This design was run with modified .lib files in place of the original ASAP7 PDK's. Gate delays, capacitances and power were changed (see the excerpt below), so these are not the results of the original ASAP7. The PDK's .lef, .gds and wire RC files are unchanged.

## src/rtl/pwm_generator.sv

```systemverilog
// ============================================================================
//  pwm_generator : free-running counter PWM source, pwm = (counter < comparator)
//  Rev 1.0
// ============================================================================
`default_nettype none

module pwm_generator #(
  parameter int counter_width = 32
) (
  input  logic                     aclk,
  input  logic                     resetn,
  input  logic [counter_width-1:0] period,
  input  logic [counter_width-1:0] comparator,
  output logic [counter_width-1:0] counter,
  output logic                     pwm
);

  logic [counter_width:0]   count_inc;
  logic [counter_width-1:0] next_count;

  // One extra bit keeps the wrap test correct for period = 0 and for max counts.
  always_comb begin
    count_inc  = {1'b0, counter} + (counter_width + 1)'(1);
    next_count = (count_inc >= {1'b0, period}) ? '0 : count_inc[counter_width-1:0];
  end

  always_ff @(posedge aclk or negedge resetn) begin
    if (!resetn) begin
      counter <= '0;
      pwm     <= 1'b0;
    end else begin
      counter <= next_count;
      pwm     <= (next_count < comparator);
    end
  end

endmodule

`default_nettype wire

```

## config.mk

```make
export PLATFORM = asap7
export DESIGN_NAME = pwm_generator
export DESIGN_NICKNAME = d
export VERILOG_FILES = /design/src/rtl/pwm_generator.sv
export SDC_FILE = /design/constraint.sdc
export NUM_CORES = 1
export LEC_CHECK = 0
export BUFFER_PORTS_ARGS = -buffer_cell BUFx2_ASAP7_75t_R
export CAP_MARGIN = 10
export CELL_PAD_IN_SITES_DETAIL_PLACEMENT = 1
export CELL_PAD_IN_SITES_GLOBAL_PLACEMENT = 2
export CORE_UTILIZATION = 31
export CORNER = WC
export CTS_BUF_LIST = BUFx16f_ASAP7_75t_R
export DETAILED_ROUTE_END_ITERATION = 8
export PLACE_DENSITY_LB_ADDON = 0.1
export SYNTH_ARGS = -nofsm -noshare
export SYNTH_HDL_FRONTEND = slang
export SYNTH_SLANG_ARGS = --single-unit
export WC_NLDM_LIB_FILES = /design/modified/asap7sc7p5t_AO_RVT_SS_nldm_211120.lib /design/modified/asap7sc7p5t_INVBUF_RVT_SS_nldm_220122.lib /design/modified/asap7sc7p5t_OA_RVT_SS_nldm_211120.lib /design/modified/asap7sc7p5t_SIMPLE_RVT_SS_nldm_211120.lib /design/modified/asap7sc7p5t_SEQ_RVT_SS_nldm_220123.lib
```

## constraint.sdc

```tcl
# times in ps, capacitances in fF
create_clock -name aclk -period 1068 [get_ports aclk]
set_input_delay 106.8 -clock aclk [delete_from_list [all_inputs] [get_ports aclk]]
set_output_delay 106.8 -clock aclk [all_outputs]
set_load 1 [all_outputs]
```

## asap7_excerpts/config.mk

```make
# Some lines of asap7/config.mk
# The design's config.mk overrides what is set with ?=.
export DONT_USE_CELLS          = *x1p*_ASAP7* *xp*_ASAP7*
export DONT_USE_CELLS          += SDF* ICG*
export IO_PLACER_H             ?= M4
export IO_PLACER_V             ?= M5
export MIN_ROUTING_LAYER       ?= M2
export MIN_CLK_ROUTING_LAYER   ?= M4
export MAX_ROUTING_LAYER       ?= M7
```

## asap7_excerpts/tech.lef

```lef
# Some lines of asap7/lef/asap7_tech_1x_201209.lef
LAYER M2
  TYPE ROUTING ;
  DIRECTION HORIZONTAL ;
  WIDTH 0.018 ;
  PITCH 0.045 0.036 ;
END M2
LAYER M3
  TYPE ROUTING ;
  DIRECTION VERTICAL ;
  PITCH 0.036 ;
  WIDTH 0.018 ;
END M3
LAYER M4
  TYPE ROUTING ;
  DIRECTION HORIZONTAL ;
  PITCH 0.048 ;
  WIDTH 0.024 ;
END M4
LAYER M5
  TYPE ROUTING ;
  DIRECTION VERTICAL ;
  PITCH 0.048 ;
  WIDTH 0.024 ;
END M5
LAYER M6
  TYPE ROUTING ;
  DIRECTION HORIZONTAL ;
  PITCH 0.064 ;
  WIDTH 0.032 ;
END M6
LAYER M7
  TYPE ROUTING ;
  DIRECTION VERTICAL ;
  PITCH 0.064 ;
  WIDTH 0.032 ;
  TYPE ROUTING ;
  DIRECTION VERTICAL ;
END M7
# Some lines of asap7/lef/asap7sc7p5t_28_R_1x_220121a.lef
SITE asap7sc7p5t
  CLASS CORE ;
  SIZE 0.054 BY 0.270 ;
END asap7sc7p5t
```

## asap7_excerpts/setRC.tcl

```tcl
# Some lines of asap7/setRC.tcl
# kohm/um and fF/um, for estimates until the routed wires are extracted.
set_layer_rc -layer M2 -resistance 4.62311E-02 -capacitance 1.84542E-01
set_layer_rc -layer M3 -resistance 3.63251E-02 -capacitance 1.53955E-01
set_layer_rc -layer M4 -resistance 2.03083E-02 -capacitance 1.89434E-01
set_layer_rc -layer M5 -resistance 1.93005E-02 -capacitance 1.71593E-01
set_layer_rc -layer M6 -resistance 1.18619E-02 -capacitance 1.76146E-01
set_layer_rc -layer M7 -resistance 1.25311E-02 -capacitance 1.47030E-01
set_wire_rc -signal -resistance 3.23151E-02 -capacitance 1.73323E-01
set_wire_rc -clock -resistance 5.13971E-02 -capacitance 1.44549E-01
```

## asap7_excerpts/modified/cells.lib

```liberty
/* modified .lib (not the original values) */
/* Excerpt of the modified library that the flow read. Cells: for some kinds of gate, the type with
   the most total area after synthesis of the first run. Some cells of the worst setup path after
   synthesis of the first run are included. Some of that path's arcs have their delay table, with
   only the index points near the path's slews and loads. Of an arc's conditions, only those that
   set its delay on the path are kept. The other tables are samples, cut to their first index
   points. Units and nominal conditions, the same in each file, are given once. Everything else is
   left out. */
/* /design/modified/asap7sc7p5t_AO_RVT_SS_nldm_211120.lib (modified) */
library (asap7sc7p5t_AO_RVT_SS_nldm_211120) {
  delay_model : table_lookup;
  capacitive_load_unit (1,ff);
  leakage_power_unit : "1pW";
  time_unit : "1ps";
  voltage_unit : "1V";
  nom_voltage : 0.63;
  lu_table_template (delay_template_7x7_x1) {
    variable_1 : input_net_transition;
    variable_2 : total_output_net_capacitance;
  }
  cell (AO21x1_ASAP7_75t_R) {
    area : 0.08748;
    leakage_power () {
      value : 1739.17;
    }
    pin (Y) {
      direction : output;
      function : "(A1 * A2) + (B)";
    }
    pin (A1) {
      direction : input;
      capacitance : 0.493926;
      rise_capacitance : 0.493926;
      fall_capacitance : 0.486778;
    }
    pin (A2) {
      direction : input;
      capacitance : 0.507122;
      rise_capacitance : 0.506893;
      fall_capacitance : 0.507122;
    }
    pin (B) {
      direction : input;
      capacitance : 0.507975;
      rise_capacitance : 0.504327;
      fall_capacitance : 0.507975;
    }
  }
  cell (AO222x2_ASAP7_75t_R) {
    area : 0.17496;
    pin (Y) {
      direction : output;
      function : "(A1 * A2) + (B1 * B2) + (C1 * C2)";
      timing () {
        related_pin : "A2";
        timing_sense : positive_unate;
        timing_type : combinational;
        when : "(A1 * B1 * !B2 * C1 * !C2)";
        cell_fall (delay_template_7x7_x1) {
          index_1 ("40, 80, 160");
          index_2 ("1.44, 2.88");
          values ( \
            "97.8669, 107.087", \
            "107.532, 116.745", \
            "122.429, 132.107" \
          );
        }
      }
    }
    pin (A1) {
      direction : input;
      capacitance : 0.485638;
      rise_capacitance : 0.48187;
      fall_capacitance : 0.485638;
    }
    pin (A2) {
      direction : input;
      capacitance : 0.457;
      rise_capacitance : 0.457;
      fall_capacitance : 0.456;
    }
    pin (B1) {
      direction : input;
      capacitance : 0.482689;
      rise_capacitance : 0.478435;
      fall_capacitance : 0.482689;
    }
    pin (B2) {
      direction : input;
      capacitance : 0.441832;
      rise_capacitance : 0.441832;
      fall_capacitance : 0.440126;
    }
    pin (C1) {
      direction : input;
      capacitance : 0.525549;
      rise_capacitance : 0.525549;
      fall_capacitance : 0.524599;
    }
    pin (C2) {
      direction : input;
      capacitance : 0.483915;
      rise_capacitance : 0.483915;
      fall_capacitance : 0.478668;
    }
  }
}
/* /design/modified/asap7sc7p5t_INVBUF_RVT_SS_nldm_220122.lib (modified) */
library (asap7sc7p5t_INVBUF_RVT_SS_nldm_211120) {
  lu_table_template (delay_template_7x7_x1) {
    variable_1 : input_net_transition;
    variable_2 : total_output_net_capacitance;
  }
  cell (BUFx2_ASAP7_75t_R) {
    area : 0.0729;
    leakage_power () {
      value : 1546.44;
    }
    pin (Y) {
      direction : output;
      function : "A";
      timing () {
        related_pin : "A";
        timing_sense : positive_unate;
        timing_type : combinational;
        cell_fall (delay_template_7x7_x1) {
          index_1 ("20, 40");
          index_2 ("1.44, 2.88, 5.76");
          values ( \
            "25.0484, 28.5813, 34.5855", \
            "30.3918, 33.9306, 39.9109" \
          );
        }
      }
    }
    pin (A) {
      direction : input;
      capacitance : 0.541955;
      rise_capacitance : 0.541955;
      fall_capacitance : 0.541821;
    }
  }
  cell (INVx1_ASAP7_75t_R) {
    area : 0.04374;
    leakage_power () {
      value : 650.585;
    }
    pin (Y) {
      direction : output;
      function : "!A";
      timing () {
        related_pin : "A";
        timing_sense : negative_unate;
        timing_type : combinational;
        cell_rise (delay_template_7x7_x1) {
          index_1 ("5, 10");
          index_2 ("0.72, 1.44, 2.88");
          values ( \
            "11.9232, 17.548, 28.6544", \
            "14.0466, 19.7101, 30.8293" \
          );
        }
      }
    }
    pin (A) {
      direction : input;
      capacitance : 0.532465;
      rise_capacitance : 0.532465;
      fall_capacitance : 0.531863;
    }
  }
}
/* /design/modified/asap7sc7p5t_OA_RVT_SS_nldm_211120.lib (modified) */
library (asap7sc7p5t_OA_RVT_SS_nldm_211120) {
  lu_table_template (delay_template_7x7_x1) {
    variable_1 : input_net_transition;
    variable_2 : total_output_net_capacitance;
  }
  cell (OA211x2_ASAP7_75t_R) {
    area : 0.11664;
    pin (Y) {
      direction : output;
      function : "(A1 * B * C) + (A2 * B * C)";
      timing () {
        related_pin : "A2";
        timing_sense : positive_unate;
        timing_type : combinational;
        cell_fall (delay_template_7x7_x1) {
          index_1 ("10, 20, 40, 80");
          index_2 ("1.44, 2.88");
          values ( \
            "55.0072, 61.7344", \
            "57.6981, 64.4094", \
            "64.0747, 70.7854", \
            "77.5994, 84.2934" \
          );
        }
      }
    }
    pin (A1) {
      direction : input;
      capacitance : 0.457043;
      rise_capacitance : 0.454555;
      fall_capacitance : 0.457043;
    }
    pin (A2) {
      direction : input;
      capacitance : 0.486217;
      rise_capacitance : 0.486217;
      fall_capacitance : 0.485763;
    }
    pin (B) {
      direction : input;
      capacitance : 0.368591;
      rise_capacitance : 0.368591;
      fall_capacitance : 0.363534;
    }
    pin (C) {
      direction : input;
      capacitance : 0.378908;
      rise_capacitance : 0.378908;
      fall_capacitance : 0.371952;
    }
  }
  cell (OA21x2_ASAP7_75t_R) {
    area : 0.10206;
    leakage_power () {
      value : 3419.08;
    }
    pin (Y) {
      direction : output;
      function : "(A1 * B) + (A2 * B)";
    }
    pin (A1) {
      direction : input;
      capacitance : 0.518135;
      rise_capacitance : 0.513414;
      fall_capacitance : 0.518135;
    }
    pin (A2) {
      direction : input;
      capacitance : 0.548353;
      rise_capacitance : 0.548353;
      fall_capacitance : 0.547566;
    }
    pin (B) {
      direction : input;
      capacitance : 0.536924;
      rise_capacitance : 0.536924;
      fall_capacitance : 0.530802;
    }
  }
}
/* /design/modified/asap7sc7p5t_SIMPLE_RVT_SS_nldm_211120.lib (modified) */
library (asap7sc7p5t_SIMPLE_RVT_SS_nldm_211120) {
  lu_table_template (delay_template_7x7_x1) {
    variable_1 : input_net_transition;
    variable_2 : total_output_net_capacitance;
  }
  power_lut_template (power_template_7x7_x1) {
    variable_1 : input_transition_time;
    variable_2 : total_output_net_capacitance;
  }
  cell (AND3x1_ASAP7_75t_R) {
    area : 0.08748;
    leakage_power () {
      value : 1130.85;
    }
    pin (Y) {
      direction : output;
      function : "(A * B * C)";
      timing () {
        related_pin : "A";
        timing_sense : positive_unate;
        timing_type : combinational;
        cell_fall (delay_template_7x7_x1) {
          index_1 ("20, 40, 80");
          index_2 ("0.72, 1.44");
          values ( \
            "22.2488, 25.7218", \
            "27.4283, 31.013", \
            "33.9435, 37.7298" \
          );
        }
      }
    }
    pin (A) {
      direction : input;
      capacitance : 0.499288;
      rise_capacitance : 0.497812;
      fall_capacitance : 0.499288;
    }
    pin (B) {
      direction : input;
      capacitance : 0.465131;
      rise_capacitance : 0.465131;
      fall_capacitance : 0.456805;
    }
    pin (C) {
      direction : input;
      capacitance : 0.464412;
      rise_capacitance : 0.464412;
      fall_capacitance : 0.454478;
    }
  }
  cell (MAJx2_ASAP7_75t_R) {
    area : 0.13122;
    leakage_power () {
      value : 2609.93;
    }
    pin (Y) {
      direction : output;
      function : "(A * B) + (A * C) + (B * C)";
      timing () {
        related_pin : "A";
        timing_sense : positive_unate;
        timing_type : combinational;
        cell_rise (delay_template_7x7_x1) {
          index_1 ("5, 10");
          index_2 ("1.44, 2.88");
          values ( \
            "38.3691, 45.4954", \
            "40.2148, 47.3213" \
          );
        }
      }
    }
    pin (A) {
      direction : input;
      capacitance : 0.483616;
      rise_capacitance : 0.483367;
      fall_capacitance : 0.483616;
    }
    pin (B) {
      direction : input;
      capacitance : 0.91022;
      rise_capacitance : 0.902912;
      fall_capacitance : 0.91022;
    }
    pin (C) {
      direction : input;
      capacitance : 0.76788;
      rise_capacitance : 0.76788;
      fall_capacitance : 0.766395;
    }
  }
  cell (NAND2x1_ASAP7_75t_R) {
    area : 0.08748;
    leakage_power () {
      value : 1121.89;
    }
    pin (Y) {
      direction : output;
      function : "(!A) + (!B)";
      timing () {
        related_pin : "A";
        timing_sense : negative_unate;
        timing_type : combinational;
        cell_rise (delay_template_7x7_x1) {
          index_1 ("5, 10, 20");
          index_2 ("0.72, 1.44");
          values ( \
            "11.6241, 15.3099", \
            "12.9009, 16.6184", \
            "15.6481, 19.343" \
          );
        }
      }
    }
    pin (A) {
      direction : input;
      capacitance : 0.998891;
      rise_capacitance : 0.998891;
      fall_capacitance : 0.963814;
    }
    pin (B) {
      direction : input;
      capacitance : 0.9984;
      rise_capacitance : 0.9983;
      fall_capacitance : 0.9984;
    }
  }
  cell (NOR2x1_ASAP7_75t_R) {
    area : 0.08748;
    leakage_power () {
      value : 1163.18;
    }
    pin (Y) {
      direction : output;
      function : "(!A * !B)";
      timing () {
        related_pin : "A";
        timing_sense : negative_unate;
        timing_type : combinational;
        cell_rise (delay_template_7x7_x1) {
          index_1 ("5, 10, 20");
          index_2 ("0.72, 1.44, 2.88");
          values ( \
            "14.2236, 18.9667, 28.3494", \
            "15.8883, 20.6666, 30.0879", \
            "18.7702, 23.5842, 33.0628" \
          );
        }
      }
    }
    pin (A) {
      direction : input;
      capacitance : 0.864989;
      rise_capacitance : 0.840045;
      fall_capacitance : 0.864989;
    }
    pin (B) {
      direction : input;
      capacitance : 0.879202;
      rise_capacitance : 0.879202;
      fall_capacitance : 0.877617;
    }
  }
  cell (OR3x1_ASAP7_75t_R) {
    area : 0.08748;
    leakage_power () {
      value : 1394.02;
    }
    pin (Y) {
      direction : output;
      function : "(A) + (B) + (C)";
      internal_power () {
        related_pin : "C";
        rise_power (power_template_7x7_x1) {
          index_1 ("5, 10");
          index_2 ("0.72, 1.44, 2.88");
          values ( \
            "0.0417364, 0.0432334, 0.0444142", \
            "0.0409022, 0.0423997, 0.0436599" \
          );
        }
      }
    }
    pin (A) {
      direction : input;
      capacitance : 0.58213;
      rise_capacitance : 0.58213;
      fall_capacitance : 0.581345;
    }
    pin (B) {
      direction : input;
      capacitance : 0.541557;
      rise_capacitance : 0.534568;
      fall_capacitance : 0.541557;
    }
    pin (C) {
      direction : input;
      capacitance : 0.542109;
      rise_capacitance : 0.532639;
      fall_capacitance : 0.542109;
    }
  }
  cell (OR4x1_ASAP7_75t_R) {
    area : 0.10206;
    pin (Y) {
      direction : output;
      function : "(A) + (B) + (C) + (D)";
      timing () {
        related_pin : "C";
        timing_sense : positive_unate;
        timing_type : combinational;
        cell_fall (delay_template_7x7_x1) {
          index_1 ("20, 40");
          index_2 ("0.72, 1.44, 2.88");
          values ( \
            "68.6797, 76.0589, 87.8741", \
            "72.7246, 80.098, 91.9273" \
          );
        }
      }
    }
    pin (A) {
      direction : input;
      capacitance : 0.587227;
      rise_capacitance : 0.587227;
      fall_capacitance : 0.58424;
    }
    pin (B) {
      direction : input;
      capacitance : 0.540473;
      rise_capacitance : 0.53369;
      fall_capacitance : 0.540473;
    }
    pin (C) {
      direction : input;
      capacitance : 0.536204;
      rise_capacitance : 0.527824;
      fall_capacitance : 0.536204;
    }
    pin (D) {
      direction : input;
      capacitance : 0.556443;
      rise_capacitance : 0.546208;
      fall_capacitance : 0.556443;
    }
  }
  cell (TIEHIx1_ASAP7_75t_R) {
    area : 0.04374;
    leakage_power () {
      value : 1.03824;
    }
    pin (H) {
      direction : output;
      function : "1";
    }
  }
  cell (XNOR2x2_ASAP7_75t_R) {
    area : 0.16038;
    leakage_power () {
      value : 2951.96;
    }
    pin (Y) {
      direction : output;
      function : "(A * B) + (!A * !B)";
      timing () {
        related_pin : "B";
        timing_sense : positive_unate;
        timing_type : combinational;
        when : "A";
        cell_fall (delay_template_7x7_x1) {
          index_1 ("20, 40");
          index_2 ("2.88, 5.76, 11.52");
          values ( \
            "55.3494, 65.5062, 82.9387", \
            "60.5482, 70.6629, 88.1258" \
          );
        }
      }
      internal_power () {
        related_pin : "B";
        when : "!A";
        rise_power (power_template_7x7_x1) {
          index_1 ("5, 10");
          index_2 ("1.44, 2.88, 5.76");
          values ( \
            "0.311224, 0.315665, 0.319963", \
            "0.308377, 0.312723, 0.317038" \
          );
        }
      }
    }
    pin (A) {
      direction : input;
      capacitance : 0.676643;
      rise_capacitance : 0.676033;
      fall_capacitance : 0.676643;
    }
    pin (B) {
      direction : input;
      capacitance : 0.644093;
      rise_capacitance : 0.644093;
      fall_capacitance : 0.580236;
    }
  }
}
/* /design/modified/asap7sc7p5t_SEQ_RVT_SS_nldm_220123.lib (modified) */
library (asap7sc7p5t_SEQ_RVT_SS_nldm_220123) {
  lu_table_template (delay_template_7x7) {
    variable_1 : input_net_transition;
    variable_2 : total_output_net_capacitance;
  }
  power_lut_template (passive_power_template_7x1) {
    variable_1 : input_transition_time;
  }
  cell (DFFASRHQNx1_ASAP7_75t_R) {
    area : 0.37908;
    leakage_power () {
      value : 3323.64;
    }
    pin (QN) {
      direction : output;
      function : "IQN";
      timing () {
        related_pin : "CLK";
        timing_sense : non_unate;
        timing_type : rising_edge;
        cell_fall (delay_template_7x7) {
          index_1 ("5, 10");
          index_2 ("2.88, 5.76");
          values ( \
            "108.05, 129.422", \
            "109.98, 131.337" \
          );
        }
      }
    }
    pin (CLK) {
      direction : input;
      capacitance : 0.355865;
      rise_capacitance : 0.355865;
      fall_capacitance : 0.355385;
      internal_power () {
        when : "(!D * !RESETN * !SETN * !QN)";
        rise_power (passive_power_template_7x1) {
          index_1 ("5, 10, 20");
          values ( \
            "0.210145, 0.208589, 0.206124" \
          );
        }
      }
    }
    pin (D) {
      direction : input;
      capacitance : 0.432805;
      rise_capacitance : 0.432805;
      fall_capacitance : 0.427788;
    }
    pin (RESETN) {
      direction : input;
      capacitance : 0.5773;
      rise_capacitance : 0.5773;
      fall_capacitance : 0.574874;
    }
    pin (SETN) {
      direction : input;
      capacitance : 0.841656;
      rise_capacitance : 0.841656;
      fall_capacitance : 0.841238;
    }
    ff (IQN,IQNN) {
      clear : "!SETN";
      clocked_on : "CLK";
      next_state : "!D";
      preset : "!RESETN";
    }
  }
}
```

# results with the modified .lib
=== Word-level counts from Yosys, hierarchy flattened ===
Index checks and enable logic that the tools add are counted.

* Bits in writable memories: 0
* Memories: 0
* Register bits after elaboration: 33
* Word-level logic and storage cells: 6
* Latch bits: 0
* ROM bits: 0

* Shift-type cells: 0
* Order comparisons: 2
* Eq/ne operators: 0
* Bitwise logic cells: 0
* Add/subtract/negate cells: 1
* Divide/modulo/power cells: 0
* Multipliers: 0
* Mux-type cells: 1
* Reductions and logical operators: 0

{| class="wikitable"
|+ Operators with widths
! kind !! count
|-
| 32-bit by 1-bit adder with 33-bit output (second input constant) || 1
|-
| 33-bit by 32-bit >= comparator with 1-bit output || 1
|-
| 32-bit < comparator || 1
|-
| 32-bit 2-to-1 mux || 1
|}

=== Depth between registers and ports, before layout ===
Gate-level depths: netlist of the first run.

* Depth in word-level cells: 4
* Mapped depth: 19

=== Least setup slack after synthesis of the first run ===
OpenSTA, ideal clock, no wires.

* Path kind: reg2reg
* Start: reg counter[10]
* End: reg pwm
* Setup time: 10.8 ps
* Arrival time: 1206.8 ps
* Cell stages (with the launch flop): 17
* Period minus slack after synthesis: 1217.6 ps
* Setup slack: -149.6 ps
* Cells stage by stage: DFFASRHQNx1 -> OR4x1 -> OR5x1 -> OR2x2 -> XNOR2x2 -> AO222x2 -> OR3x1 -> OR4x1 -> OR3x1 -> BUFx3 -> AND3x1 -> OR4x1 -> OR4x1 -> OR5x1 -> OR5x1 -> OA211x2 -> BUFx2

* Cells in the longest elaborated chain, start to end: 4

{| class="wikitable"
|+ RTL lines
! item !! RTL line !! RTL
|-
| start: declaration || 14 || <nowiki>output logic [counter_width-1:0] counter,</nowiki>
|-
| start signal: assignment || 32 || <nowiki>counter <= next_count;</nowiki>
|-
| 32-bit by 1-bit adder with 33-bit output * || 23 || <nowiki>count_inc = {1'b0, counter} + (counter_width + 1)'(1);</nowiki>
|-
| 33-bit by 32-bit >= comparator with 1-bit output || 24 || <nowiki>next_count = (count_inc >= {1'b0, period}) ? '0 : count_inc[counter_width-1:0];</nowiki>
|-
| 32-bit 2-to-1 mux * || 24 ||
|-
| 32-bit < comparator * || 33 || <nowiki>pwm <= (next_count < comparator);</nowiki>
|-
| end signal: assignment || 33 ||
|-
| end: declaration || 15 || <nowiki>output logic pwm</nowiki>
|}

Every way passes the cells marked *; elsewhere a longest branch is shown, timed or not.

=== Final worst setup path of the first run ===
* Start: reg counter[1]
* End: reg pwm

The elaborated chain is that of the path after synthesis.

=== Use of the excerpt's cells after synthesis of the first run ===
{| class="wikitable"
|+ Instances and area
! cell !! count !! total area (um2)
|-
| DFFASRHQNx1 || 33 || 12.510
|-
| XNOR2x2 || 29 || 4.651
|-
| OR3x1 || 47 || 4.112
|-
| OR4x1 || 33 || 3.368
|-
| OA21x2 || 32 || 3.266
|-
| INVx1 || 73 || 3.193
|-
| NOR2x1 || 26 || 2.274
|-
| NAND2x1 || 17 || 1.487
|-
| OA211x2 || 12 || 1.400
|-
| MAJx2 || 10 || 1.312
|-
| AND3x1 || 14 || 1.225
|-
| BUFx2 || 16 || 1.166
|-
| AO21x1 || 12 || 1.050
|-
| AO222x2 || 3 || 0.525
|-
| TIEHIx1 || 1 || 0.044
|-
| other types (21) || 133 || 17.015
|-
| all cells || 491 || 58.597
|}

=== Cell delays on the worst setup path before layout of the first run ===
OpenSTA, ideal clock, no wires.

* Path kind: reg2reg
* Launch clock arrival: 0.0 ps

{| class="wikitable"
|+ Arcs
! cell !! arc !! edge in and out !! input slew (ps) !! fanout !! load (fF) !! arc delay (ps) !! output arrival (ps)
|-
| DFFASRHQNx1 || CLK -> QN || rise -> fall || 0.0 || 7 || 3.93 || 113.9 || 113.9
|-
| OR4x1 || D -> Y || fall -> fall || 72.7 || 2 || 1.51 || 86.9 || 200.8
|-
| OR5x1 || E -> Y || fall -> fall || 36.7 || 6 || 4.05 || 119.2 || 320.0
|-
| OR2x2 || A -> Y || fall -> fall || 70.7 || 5 || 3.37 || 66.9 || 386.9
|-
| XNOR2x2 || B -> Y || fall -> fall || 33.2 || 8 || 5.28 || 67.2 || 454.1
|-
| AO222x2 || A2 -> Y || fall -> fall || 43.3 || 2 || 1.06 || 96.2 || 550.4
|-
| OR3x1 || A -> Y || fall -> fall || 31.0 || 2 || 1.09 || 57.4 || 607.8
|-
| OR4x1 || A -> Y || fall -> fall || 26.5 || 3 || 2.52 || 79.4 || 687.2
|-
| OR3x1 || B -> Y || fall -> fall || 47.6 || 4 || 3.05 || 78.3 || 765.5
|-
| BUFx3 || A -> Y || fall -> fall || 48.8 || 10 || 5.83 || 37.0 || 802.5
|-
| AND3x1 || A -> Y || fall -> fall || 20.8 || 1 || 0.58 || 21.8 || 824.3
|-
| OR4x1 || A -> Y || fall -> fall || 9.9 || 2 || 1.41 || 66.4 || 890.7
|-
| OR4x1 || C -> Y || fall -> fall || 34.8 || 2 || 1.02 || 74.8 || 965.4
|-
| OR5x1 || A -> Y || fall -> fall || 30.0 || 2 || 0.96 || 76.4 || 1041.8
|-
| OR5x1 || E -> Y || fall -> fall || 33.8 || 1 || 0.49 || 86.0 || 1127.9
|-
| OA211x2 || A2 -> Y || fall -> fall || 27.5 || 1 || 0.54 || 55.9 || 1183.8
|-
| BUFx2 || A -> Y || fall -> fall || 21.9 || 1 || 0.43 || 23.1 || 1206.8
|}

* Arrival time: 1206.8 ps
* Required time: 1057.2 ps
* Setup slack: -149.6 ps

# results with the modified .lib
==> metrics.json, run 1 <==
{
  "drt-initial-drc-count": {"value": 144},
  "numPortBuffers": {"value": 98},
  "timing.final.setup_violations": {"value": 1},
  "clock_tree_from_tritoncts": {"value": "built"},
  "final_cell_count_no_fill": {"value": 845},
  "clk_pin_slew_worst_paths": {"value": 11, "unit": "ps"},
  "dieArea": {"value": 248, "unit": "um^2"},
  "area_growth_syn_to_layout": {"value": 37.6, "unit": "%"},
  "wire_length_of_the_first_global_routing_pass": {"value": 2890, "unit": "um"},
  "power.combinational.fraction": {"value": 58.0, "unit": "%"},
  "num_rows": {"value": 50},
  "die-width": {"value": 15.7, "unit": "um"},
  "synth_area_per_cell": {"value": 0.119, "unit": "um^2"},
  "layout-drive-gt1-share": {"value": 52.6, "unit": "%"},
  "min_period_over_period": {"value": 105, "unit": "%"},
  "core_area": {"value": 185, "unit": "um^2"},
  "fin_skew": {"value": 2.23, "unit": "ps"},
  "max_cap_viol_count": {"value": 0},
  "cts_h_tree_lvls": {"value": 2},
  "violations_in_the_final_reports": {"value": "negative setup slack"},
  "syn_area": {"value": 58.6, "unit": "um^2"},
  "hold_viol": {"value": 0},
  "clock-sinks": {"value": 33},
  "detail_route.vias_per_cell": {"value": 6.78},
  "synthArstFlopShare": {"value": 100, "unit": "%"},
  "warnings_synthesis": {"value": 1},
  "post-dp-hpwl": {"value": 1590, "unit": "um"},
  "critical-path-slowest-cell": {"value": "OR5x1"},
  "drtAntennaViolNets": {"value": 0},
  "wl_m4": {"value": 142, "unit": "um"},
  "place_area": {"value": 78.3, "unit": "um^2"},
  "cts_root_buffer": {"value": "BUFx16f"},
  "globalRouteTotalUtil": {"value": 9.19, "unit": "%"},
  "cellLeakagePower": {"value": 0.924, "unit": "uW"},
  "top_cell_by_count_worst_path": {"value": "OR4x1"},
  "syn-instance-count": {"value": 491},
  "timing_worst_slew_pin_value": {"value": 161, "unit": "ps"},
  "place.gp.congestion": {"value": 0.591},
  "n_fill_cell": {"value": 1337},
  "power_switching": {"value": 61.6, "unit": "uW"},
  "critical_path_class": {"value": "reg -> reg"},
  "whs": {"value": 85.4, "unit": "ps"},
  "numCtsBuffers": {"value": 5},
  "hold_path_class": {"value": "in -> async"},
  "cp.arrival": {"value": 1153, "unit": "ps"},
  "dp.cells": {"value": 831},
  "grt_start_max_net_pins": {"value": 34},
  "achievable-frequency": {"value": 0.891, "unit": "GHz"},
  "drc": {"value": 0},
  "slew_viol_final": {"value": 0},
  "worst_slew_margin_rel": {"value": 49.7, "unit": "%"},
  "critical_path.cell_chain": {"value": "OR5x1 -> BUFx3 -> OR4x1 -> OR2x2 -> XNOR2x2 -> AO222x2 -> OR3x1 -> OR4x1 -> OR3x1 -> BUFx3 -> AND3x1 -> OR4x1 -> OR4x1 -> OR5x1 -> OR5x1 -> OA211x2"},
  "critical_path.max_fanout": {"value": 6},
  "timing.critical_path.slowest_cell_delay": {"value": 111, "unit": "ps"},
  "floorplan.initialDensity": {"value": 31.6, "unit": "%"},
  "share_seq_of_total_power": {"value": 20.3, "unit": "%"},
  "pin_count": {"value": 99},
  "synth.yosys.seq_area_share": {"value": 21.3, "unit": "%"},
  "global_route.overflow_total": {"value": 0},
  "post-layout-total-power": {"value": 152, "unit": "uW"},
  "m2_length": {"value": 771, "unit": "um"},
  "synth-seq-cells": {"value": 33},
  "post_detailed_route_wirelength_per_cell": {"value": 2.22, "unit": "um"},
  "cp-end-kind": {"value": "flop"},
  "die_h": {"value": 15.7, "unit": "um"},
  "sw_frac_of_total": {"value": 40.5, "unit": "%"},
  "fin_nets": {"value": 810},
  "synth_cell_type_count": {"value": 36},
  "synth-main-ff-cell": {"value": "DFFASRHQNx1"},
  "dr.pass1.iters": {"value": 4},
  "critical_path.top_delay_family": {"value": "simple AND/OR/NAND/NOR gates"},
  "clock_path_buffers": {"value": 2},
  "cp-start-kind": {"value": "flop"},
  "highest_count_cells_in_the_layout_ignoring_fill_and_taps": {"value": "221 x BUFx2, 75 x INVx1, 47 x OR3x1"},
  "share_clk_of_total_power": {"value": 21.7, "unit": "%"},
  "most_common_cell_after_layout_fill_and_taps_aside": {"value": "BUFx2"},
  "outcome": {"value": "complete, but fails checks"},
  "insertion_delay": {"value": 42, "unit": "ps"},
  "vdd_drop_max": {"value": 0.715, "unit": "mV"},
  "buf_inv_stages_crit_path": {"value": 2},
  "required_time_of_the_critical_path": {"value": 1099, "unit": "ps"},
  "place_worst_setup_slack": {"value": -71.4, "unit": "ps"},
  "route.vias.total": {"value": 5725},
  "drt_wl_total": {"value": 1880, "unit": "um"},
  "finalInstanceArea": {"value": 80.7, "unit": "um^2"},
  "antennaDiodeCount": {"value": 0},
  "final.setup.worst_slack": {"value": -53.8, "unit": "ps"},
  "power.density": {"value": 1890, "unit": "nW/um^2"},
  "first_global_vias": {"value": 5699},
  "grt_setup_unrepaired": {"value": "true"},
  "period_minus_slack": {"value": 1122, "unit": "ps"},
  "m3WireLength": {"value": 893, "unit": "um"},
  "cellInternalPower": {"value": 89.6, "unit": "uW"}
}
layer usage:
| metal | track usage, % | vias up | share of wire, % |
|---|---|---|---|
| M1 | - | 2246 | - |
| M2 | 21.1 | 3144 | 41 |
| M3 | 18.8 | 279 | 48 |
| M4 | 2.52 | 56 | 7.6 |
| M5 | 2.11 | 0 | 3.6 |
| M6 | 0 | 0 | 0 |
| M7 | 0 | - | 0 |
timing repair:
action / 4_1_cts / 5_1_grt
setup buffers: 4 / 2
pin swaps: 11 / 7
endpoints found under the hold margin: 0 / 0
hold buffers: 0 / 0
resized for setup: 1 / 2
endpoints found under the setup margin: 1 / 1
sequential cells by signal (all words and copies together) (netlist names):
register	flops
counter	32
pwm	1
synth_stat cells (3+ instances only):
master / instances / share of area [%]
OA211x2: 12 / 2.4
AO222x2: 3 / 0.90
AO21x1: 12 / 1.8
NOR3x1: 8 / 2.2
OA31x2: 4 / 1.5
AO221x1: 3 / 0.75
AND4x1: 4 / 0.70
OR5x1: 12 / 2.4
DFFASRHQNx1: 33 / 21
OA21x2: 32 / 5.6
NAND3x1: 3 / 0.82
OAI21x1: 8 / 1.6
INVx1: 73 / 5.4
OR3x1: 47 / 7.0
XOR2x2: 6 / 1.6
NAND2x1: 17 / 2.5
OA222x2: 4 / 1.2
OR4x1: 33 / 5.7
MAJx2: 10 / 2.2
AOI211x1: 4 / 1.2
AND3x1: 14 / 2.1
AO22x1: 8 / 1.8
BUFx2: 16 / 2.0
OAI22x1: 9 / 2.2
AND2x2: 13 / 1.9
NOR2x1: 26 / 3.9
AOI21x1: 4 / 0.80
OA22x2: 8 / 2.0
OR2x2: 26 / 3.9
AO31x2: 3 / 1.2
XNOR2x2: 29 / 7.9
kinds of logic (layout without fill, tap and decap cells):
logic type,Yosys count,count (layout),share of synthesized area [%]
XOR/XNOR,35,35,9.58
flip-flops,33,33,21.3
other,1,33,0.0746
buffers and inverters,91,313,7.74
AND/OR/NAND/NOR,204,204,33.4
AO/OA/AOI/OAI,117,117,25.6
adder cells (fa/ha/maj),10,10,2.24
worst reg2reg max path, stage delays in order, from the launching register on:
cell         delay (ps)
DFFASRHQNx1          91
OR5x1               111
BUFx3                32
OR4x1                69
OR2x2                50
XNOR2x2              48
AO222x2              89
OR3x1                61
OR4x1                80
OR3x1                59
BUFx3                29
AND3x1               23
OR4x1                71
OR4x1                83
OR5x1                82
OR5x1                76
OA211x2              57
final timing paths:
path	slack (ps)	startpoint	endpoint	cells past startpoint
setup / recovery	-54	counter[1]	pwm	16
hold / removal	85	resetn	counter[27]	1
setup reg to reg	-54	counter[1]	pwm	16
hold reg to reg	128	counter[0]	counter[0]	2
max in group asynchronous	944	resetn	counter[7]	1
min in group aclk	128	counter[0]	counter[0]	2
power groups by stage:
stage                     Sequential (uW)  Combinational, uW  Clock [uW]
final                                30.9               88.3        33.0
after detailed placement             31.2               87.2           0
after global routing                 31.2               93.5        34.6
after global placement               31.0               86.5           0
after floorplan                      33.7               56.6           0
after CTS                            30.9               88.6        33.4
cell type report:
cell class / count / area [um^2] / area share, %
Clock inverter: 3 / 0.146 / 0.181
Clock buffer: 5 / 1.60 / 1.99
Sequential cell: 33 / 12.5 / 15.5
Tap cell: 100 / 2.92 / 3.62
Inverter: 73 / 3.19 / 3.96
Multi-Input combinational cell: 366 / 41.7 / 51.6
Timing Repair Buffer: 232 / 17.2 / 21.3
Tie cell: 33 / 1.44 / 1.79
stage by stage:
stage          setup TNS [ps]  utilization (%)
2_1_floorplan            -148                -
5_1_grt                 -75.3             43.6
3_5_place_dp            -71.4             42.3
6_report                -53.8             43.6
3_3_place_gp            -57.3             42.3
4_1_cts                 -62.3             43.4
No activity file was read; power rests on OpenSTA's default activity.
==> run 2, diff against run 1 <==
CTS_BUF_LIST = not set   (was BUFx16f_ASAP7_75t_R)
MAX_ROUTING_LAYER = M5   (was not set)
# results with the modified .lib
==> metrics.json, run 2 (synthesized netlist as in run 1, its figures left out) <==
{
  "outcome": {"value": "complete, but fails checks", "change": "unchanged"},
  "violations_in_the_final_reports": {"value": "negative setup slack", "change": "unchanged"},
  "numPortBuffers": {"value": 98, "change": "unchanged"},
  "cp.arrival": {"value": 1180, "unit": "ps", "change": "was 1153 ps"},
  "die_h": {"value": 15.7, "unit": "um", "change": "unchanged"},
  "insertion_delay": {"value": 62, "unit": "ps", "change": "was 42 ps"},
  "power.combinational.fraction": {"value": 65.4, "unit": "%", "change": "was 58.0%"},
  "cellLeakagePower": {"value": 0.911, "unit": "uW", "change": "was 0.924 uW"},
  "place.gp.congestion": {"value": 0.646, "change": "was 0.591"},
  "detail_route.vias_per_cell": {"value": 6.75, "change": "was 6.78"},
  "highest_count_cells_in_the_layout_ignoring_fill_and_taps": {"value": "225 x BUFx2, 73 x INVx1, 47 x OR3x1", "change": "was 221 x BUFx2, 75 x INVx1, 47 x OR3x1"},
  "floorplan.initialDensity": {"value": 31.6, "unit": "%", "change": "unchanged"},
  "power_switching": {"value": 59.5, "unit": "uW", "change": "was 61.6 uW"},
  "required_time_of_the_critical_path": {"value": 1121, "unit": "ps", "change": "was 1099 ps"},
  "cts_hold_repair.buffers": {"value": 0, "change": "unchanged"},
  "final.setup.worst_slack": {"value": -59.2, "unit": "ps", "change": "was -53.8 ps"},
  "global_route.overflow_total": {"value": 0, "change": "unchanged"},
  "largest_register_ffs": {"value": 32, "change": "unchanged"},
  "fin_nets": {"value": 814, "change": "was 810"},
  "hold_path_class": {"value": "in -> async", "change": "unchanged"},
  "place_worst_setup_slack": {"value": -67.8, "unit": "ps", "change": "was -71.4 ps"},
  "dieArea": {"value": 248, "unit": "um^2", "change": "unchanged"},
  "wire_length_of_the_first_global_routing_pass": {"value": 2860, "unit": "um", "change": "was 2890 um"},
  "clock-sinks": {"value": 33, "change": "unchanged"},
  "post_detailed_route_wirelength_per_cell": {"value": 2.19, "unit": "um", "change": "was 2.22 um"},
  "timing.final.setup_violations": {"value": 1, "change": "unchanged"},
  "vdd_drop_max": {"value": 0.541, "unit": "mV", "change": "was 0.715 mV"},
  "layout-drive-gt1-share": {"value": 53.3, "unit": "%", "change": "was 52.6%"},
  "globalRouteTotalUtil": {"value": 11.9, "unit": "%", "change": "was 9.19%"},
  "grt_start_max_net_pins": {"value": 34, "change": "unchanged"},
  "achievable-frequency": {"value": 0.887, "unit": "GHz", "change": "was 0.891 GHz"},
  "critical_path.max_fanout": {"value": 4, "change": "was 6"},
  "place_area": {"value": 78.3, "unit": "um^2", "change": "about the same"},
  "share_seq_of_total_power": {"value": 22.4, "unit": "%", "change": "was 20.3%"},
  "die-width": {"value": 15.7, "unit": "um", "change": "unchanged"},
  "dr.pass1.iters": {"value": 4, "change": "unchanged"},
  "regMostFlops": {"value": "counter", "change": "unchanged"},
  "core_area": {"value": 185, "unit": "um^2", "change": "unchanged"},
  "drtAntennaViolNets": {"value": 0, "change": "unchanged"},
  "r2r_setup_slack": {"value": -59, "unit": "ps", "change": "was -54 ps"},
  "area_growth_syn_to_layout": {"value": 36.7, "unit": "%", "change": "was 37.6%"},
  "power.density": {"value": 1710, "unit": "nW/um^2", "change": "was 1890 nW/um^2"},
  "antennaDiodeCount": {"value": 0, "change": "unchanged"},
  "min_period_over_period": {"value": 106, "unit": "%", "change": "was 105%"},
  "pin_count": {"value": 99, "change": "unchanged"},
  "cellInternalPower": {"value": 76.4, "unit": "uW", "change": "was 89.6 uW"},
  "grt_setup_unrepaired": {"value": "true", "change": "unchanged"},
  "cts_h_tree_lvls": {"value": 2, "change": "unchanged"},
  "cp-start-kind": {"value": "flop", "change": "unchanged"},
  "slew_viol_final": {"value": 0, "change": "unchanged"},
  "cts_root_buffer": {"value": "BUFx4", "change": "was BUFx16f"},
  "drt-initial-drc-count": {"value": 100, "change": "was 144"},
  "period_minus_slack": {"value": 1127, "unit": "ps", "change": "was 1122 ps"},
  "post-dp-hpwl": {"value": 1570, "unit": "um", "change": "was 1590 um"},
  "sw_frac_of_total": {"value": 43.5, "unit": "%", "change": "was 40.5%"},
  "cp-end-kind": {"value": "flop", "change": "unchanged"},
  "drc": {"value": 0, "change": "unchanged"},
  "numCtsBuffers": {"value": 5, "change": "unchanged"},
  "clock_tree_from_tritoncts": {"value": "built", "change": "unchanged"},
  "critical_path_class": {"value": "reg -> reg", "change": "unchanged"},
  "drt_wl_total": {"value": 1860, "unit": "um", "change": "was 1880 um"},
  "most_common_cell_after_layout_fill_and_taps_aside": {"value": "BUFx2", "change": "unchanged"},
  "route.vias.total": {"value": 5731, "change": "was 5,725"},
  "registers_with_the_highest_flip_flop_counts": {"value": "counter x32, pwm x1", "change": "unchanged"},
  "share_clk_of_total_power": {"value": 12.2, "unit": "%", "change": "was 21.7%"},
  "clk_pin_slew_worst_paths": {"value": 26, "unit": "ps", "change": "was 11 ps"},
  "whs": {"value": 59.0, "unit": "ps", "change": "was 85.4 ps"},
  "worst_slew_margin_rel": {"value": 49.5, "unit": "%", "change": "was 49.7%"},
  "max_cap_viol_count": {"value": 0, "change": "unchanged"},
  "finalInstanceArea": {"value": 80.1, "unit": "um^2", "change": "was 80.7 um^2"},
  "timing_worst_slew_pin_value": {"value": 162, "unit": "ps", "change": "was 161 ps"},
  "num_rows": {"value": 50, "change": "unchanged"},
  "first_global_vias": {"value": 5716, "change": "was 5,699"},
  "hold_viol": {"value": 0, "change": "unchanged"},
  "fin_skew": {"value": 5.42, "unit": "ps", "change": "was 2.23 ps"},
  "clock_path_buffers": {"value": 2, "change": "unchanged"}
}
[run 2: cell count changes in the layout (fill, tap and decap cells not counted), sizes merged]
cell and delta:
BUF +6, INV -2
[run 2: power groups by stage]
stage	clock network, uW	registers (uW)	logic (uW)
final	16.7	30.7	89.4
after global routing	18.0	31.1	94.7
after CTS	17.0	30.8	89.6
after detailed placement	0	31.2	87.3
after global placement	0	31.0	86.5
after floorplan	0	33.7	56.6
[run 2: worst paths after layout]
path | end | startpoint | depth (start not counted)
setup reg to reg | pwm | counter[1] | 16
hold / removal | counter[27] | resetn | 1
min in group aclk | counter[0] | counter[0] | 2
hold reg to reg | counter[0] | counter[0] | 2
setup / recovery | pwm | counter[1] | 16
max in group asynchronous | counter[5] | resetn | 1
[run 2: per-layer routing]
metal,GRT usage [%],wire [um]
M5,1.89,58
M3,18.9,899
M4,2.54,131
M7,-,0
M2,20.9,771
M6,-,0
[run 2: cell type report]
cell class,count,area [um^2]
tap,100,2.92
tie,33,1.44
timing repair buffer,236,17.5
clock buffer,7,0.685
fill,1339,105
sequential,33,12.5
clock inverter,1,0.0583
inverter,73,3.19
multi-input combinational,366,41.8
[run 2: what timing repair did]
item | CTS | global route
endpoints found under the setup margin | 1 | 1
resized for setup | 0 | 8
pin swaps | 13 | 9
setup buffers | 7 | 2
cloned | 0 | 0
[run 2: worst max-delay path, cell delays in order (launching register included)]
cell	delay, ps
DFFASRHQNx1	96
OR5x1	111
BUFx3	32
OR4x1	73
OR2x2	49
XNOR2x2	48
AO222x2	89
OR3x1	61
OR4x1	80
OR3x1	60
BUFx3	28
AND4x1	24
OR4x1	76
OR4x1	85
OR5x1	81
OR5x1	75
OA211x2	56
[run 2: per-stage QoR]
step	power (uW)	cells	util, %	setup TNS [ps]
global route	144	849	43.2	-82.9
CTS	137	847	43.0	-69.4
floorplan	90.3	523	-	-148
detailed placement	118	832	42.3	-67.8
global placement	118	832	42.3	-57.3
finish	137	849	43.2	-59.2
==> run 3, diff against run 2 <==
CTS_BUF_LIST = BUFx4_ASAP7_75t_R   (was not set)
# results with the modified .lib
==> metrics.json, run 3 (synthesized netlist as in run 1, its figures left out) <==
{
  "power.density": {"value": 1710, "unit": "nW/um^2", "change": "about the same"},
  "critical-path-slowest-cell": {"value": "OR5x1", "change": "unchanged"},
  "achievable-frequency": {"value": 0.887, "unit": "GHz", "change": "unchanged"},
  "post-dp-hpwl": {"value": 1570, "unit": "um", "change": "unchanged"},
  "largest_register_ffs": {"value": 32, "change": "unchanged"},
  "layout-drive-gt1-share": {"value": 53.3, "unit": "%", "change": "unchanged"},
  "cp.arrival": {"value": 1180, "unit": "ps", "change": "about the same"},
  "antennaDiodeCount": {"value": 0, "change": "unchanged"},
  "vdd_drop_max": {"value": 0.543, "unit": "mV", "change": "was 0.541 mV"},
  "numPortBuffers": {"value": 98, "change": "unchanged"},
  "drt_wl_total": {"value": 1860, "unit": "um", "change": "unchanged"},
  "timing_worst_slew_pin_value": {"value": 162, "unit": "ps", "change": "about the same"},
  "globalRouteTotalUtil": {"value": 11.9, "unit": "%", "change": "unchanged"},
  "critical_path.cell_chain": {"value": "OR5x1 -> BUFx3 -> OR4x1 -> OR2x2 -> XNOR2x2 -> AO222x2 -> OR3x1 -> OR4x1 -> OR3x1 -> BUFx3 -> AND4x1 -> OR4x1 -> OR4x1 -> OR5x1 -> OR5x1 -> OA211x2", "change": "unchanged"},
  "die_h": {"value": 15.7, "unit": "um", "change": "unchanged"},
  "detail_route.vias_per_cell": {"value": 6.75, "change": "unchanged"},
  "cts_hold_repair.buffers": {"value": 0, "change": "unchanged"},
  "die-width": {"value": 15.7, "unit": "um", "change": "unchanged"},
  "top_cell_by_count_worst_path": {"value": "OR4x1", "change": "unchanged"},
  "place.gp.congestion": {"value": 0.646, "change": "unchanged"},
  "cts_root_buffer": {"value": "BUFx4", "change": "unchanged"},
  "use_m4": {"value": 2.54, "unit": "%", "change": "unchanged"},
  "postLayoutCoreUtil": {"value": 43.3, "unit": "%", "change": "was 43.2%"},
  "global_route.overflow_total": {"value": 0, "change": "unchanged"},
  "grtUsagem3": {"value": 18.9, "unit": "%", "change": "unchanged"},
  "fin_skew": {"value": 5.31, "unit": "ps", "change": "was 5.42 ps"},
  "cellLeakagePower": {"value": 0.911, "unit": "uW", "change": "about the same"},
  "required_time_of_the_critical_path": {"value": 1121, "unit": "ps", "change": "about the same"},
  "grt_busiest_layer": {"value": "M2", "change": "unchanged"},
  "cp-start-kind": {"value": "flop", "change": "unchanged"},
  "critical_path_class": {"value": "reg -> reg", "change": "unchanged"},
  "slew_viol_final": {"value": 0, "change": "unchanged"},
  "dieArea": {"value": 248, "unit": "um^2", "change": "unchanged"},
  "insertion_delay": {"value": 61, "unit": "ps", "change": "was 62 ps"},
  "worstSetupStartpoint": {"value": "counter[1]", "change": "unchanged"},
  "timing.final.setup_violations": {"value": 1, "change": "unchanged"},
  "hold_viol": {"value": 0, "change": "unchanged"},
  "place_area": {"value": 78.3, "unit": "um^2", "change": "unchanged"},
  "clock-sinks": {"value": 33, "change": "unchanged"},
  "timing.critical_path.slowest_cell_delay": {"value": 111, "unit": "ps", "change": "about the same"},
  "drc": {"value": 0, "change": "unchanged"},
  "cp-end-kind": {"value": "flop", "change": "unchanged"},
  "reg2reg_from": {"value": "counter[1]", "change": "unchanged"},
  "min_period_over_period": {"value": 106, "unit": "%", "change": "unchanged"},
  "floorplan.initialDensity": {"value": 31.6, "unit": "%", "change": "unchanged"},
  "worst_slew_margin_rel": {"value": 49.5, "unit": "%", "change": "about the same"},
  "drt-initial-drc-count": {"value": 100, "change": "unchanged"},
  "highest_count_cells_in_the_layout_ignoring_fill_and_taps": {"value": "225 x BUFx2, 73 x INVx1, 47 x OR3x1", "change": "unchanged"},
  "regMostFlops": {"value": "counter", "change": "unchanged"},
  "registers_with_the_highest_flip_flop_counts": {"value": "counter x32, pwm x1", "change": "unchanged"},
  "buf_inv_stages_crit_path": {"value": 2, "change": "unchanged"},
  "most_common_cell_after_layout_fill_and_taps_aside": {"value": "BUFx2", "change": "unchanged"},
  "period_minus_slack": {"value": 1127, "unit": "ps", "change": "unchanged"},
  "cts_h_tree_lvls": {"value": 2, "change": "unchanged"},
  "area_growth_syn_to_layout": {"value": 36.7, "unit": "%", "change": "about the same"},
  "critical_path.max_fanout": {"value": 4, "change": "unchanged"},
  "grt_setup_unrepaired": {"value": "true", "change": "unchanged"},
  "core_area": {"value": 185, "unit": "um^2", "change": "unchanged"},
  "num_rows": {"value": 50, "change": "unchanged"},
  "violations_in_the_final_reports": {"value": "negative setup slack", "change": "unchanged"},
  "wire_length_of_the_first_global_routing_pass": {"value": 2860, "unit": "um", "change": "unchanged"},
  "critical_path.top_delay_family": {"value": "simple AND/OR/NAND/NOR gates", "change": "unchanged"},
  "dr.pass1.iters": {"value": 4, "change": "unchanged"},
  "gr-usage-m2": {"value": 20.9, "unit": "%", "change": "unchanged"},
  "finalInstanceArea": {"value": 80.1, "unit": "um^2", "change": "about the same"},
  "clock_path_buffers": {"value": 2, "change": "unchanged"},
  "first_global_vias": {"value": 5716, "change": "unchanged"},
  "clk_pin_slew_worst_paths": {"value": 25, "unit": "ps", "change": "was 26 ps"},
  "route.vias.total": {"value": 5731, "change": "unchanged"},
  "fin_nets": {"value": 814, "change": "unchanged"},
  "place_worst_setup_slack": {"value": -67.8, "unit": "ps", "change": "unchanged"},
  "post_detailed_route_wirelength_per_cell": {"value": 2.19, "unit": "um", "change": "unchanged"},
  "grt_start_max_net_pins": {"value": 34, "change": "unchanged"},
  "final.setup.worst_slack": {"value": -59.2, "unit": "ps", "change": "unchanged"},
  "pin_count": {"value": 99, "change": "unchanged"},
  "numCtsBuffers": {"value": 5, "change": "unchanged"},
  "drtAntennaViolNets": {"value": 0, "change": "unchanged"},
  "hold_path_class": {"value": "in -> async", "change": "unchanged"},
  "max_cap_viol_count": {"value": 0, "change": "unchanged"},
  "clock_tree_from_tritoncts": {"value": "built", "change": "unchanged"},
  "outcome": {"value": "complete, but fails checks", "change": "unchanged"}
}
## run 3: worst paths after layout
check | to | slack, ps | cells past startpoint
min in group aclk | counter[0] | 128 | 2
worst max register to register | pwm | -59 | 16
max in group asynchronous | counter[5] | 963 | 1
worst min-delay path | counter[27] | 59 | 1
worst min register to register | counter[0] | 128 | 2
worst max-delay path | pwm | -59 | 16
## run 3: power by group
group | total, uW | switching, uW | internal, uW | leakage, uW
clock | 17.1 | 9.36 | 7.68 | 0.0101
sequential | 30.7 | 2.81 | 27.8 | 0.0575
combinational | 89.4 | 47.3 | 41.3 | 0.843
total | 137 | 59.4 | 76.9 | 0.911
## run 3: through the flow
step	TNS, ps	hold WS, ps	total power (uW)	cells
detailed placement	-67.8	131	118	832
CTS	-69.4	64.4	138	847
global route	-82.9	64.9	144	849
finish	-59.2	59.2	137	849
floorplan	-148	77.4	90.3	523
global placement	-57.3	127	118	832
## run 3: area by class of cell
| class | count | area [um^2] |
|---|---|---|
| tap | 100 | 2.92 |
| clock buffer | 7 | 0.714 |
| timing repair buffer | 236 | 17.5 |
| tie | 33 | 1.44 |
| clock inverter | 1 | 0.0583 |
| inverter | 73 | 3.19 |
| multi-input combinational | 366 | 41.8 |
| fill | 1340 | 105 |
| sequential | 33 | 12.5 |
## run 3: repair_timing
item	CTS	global route
setup endpoints to repair	1	1
setup buffers	7	2
endpoints found under the hold margin	0	0
pin swaps	13	9
gates resized for setup	0	8
## run 3: per-layer routing
metal,vias up,wire length [um]
M5,0,58
M4,53,131
M2,3175,771
M6,0,0
M3,249,899
M1,2254,-
M7,-,0
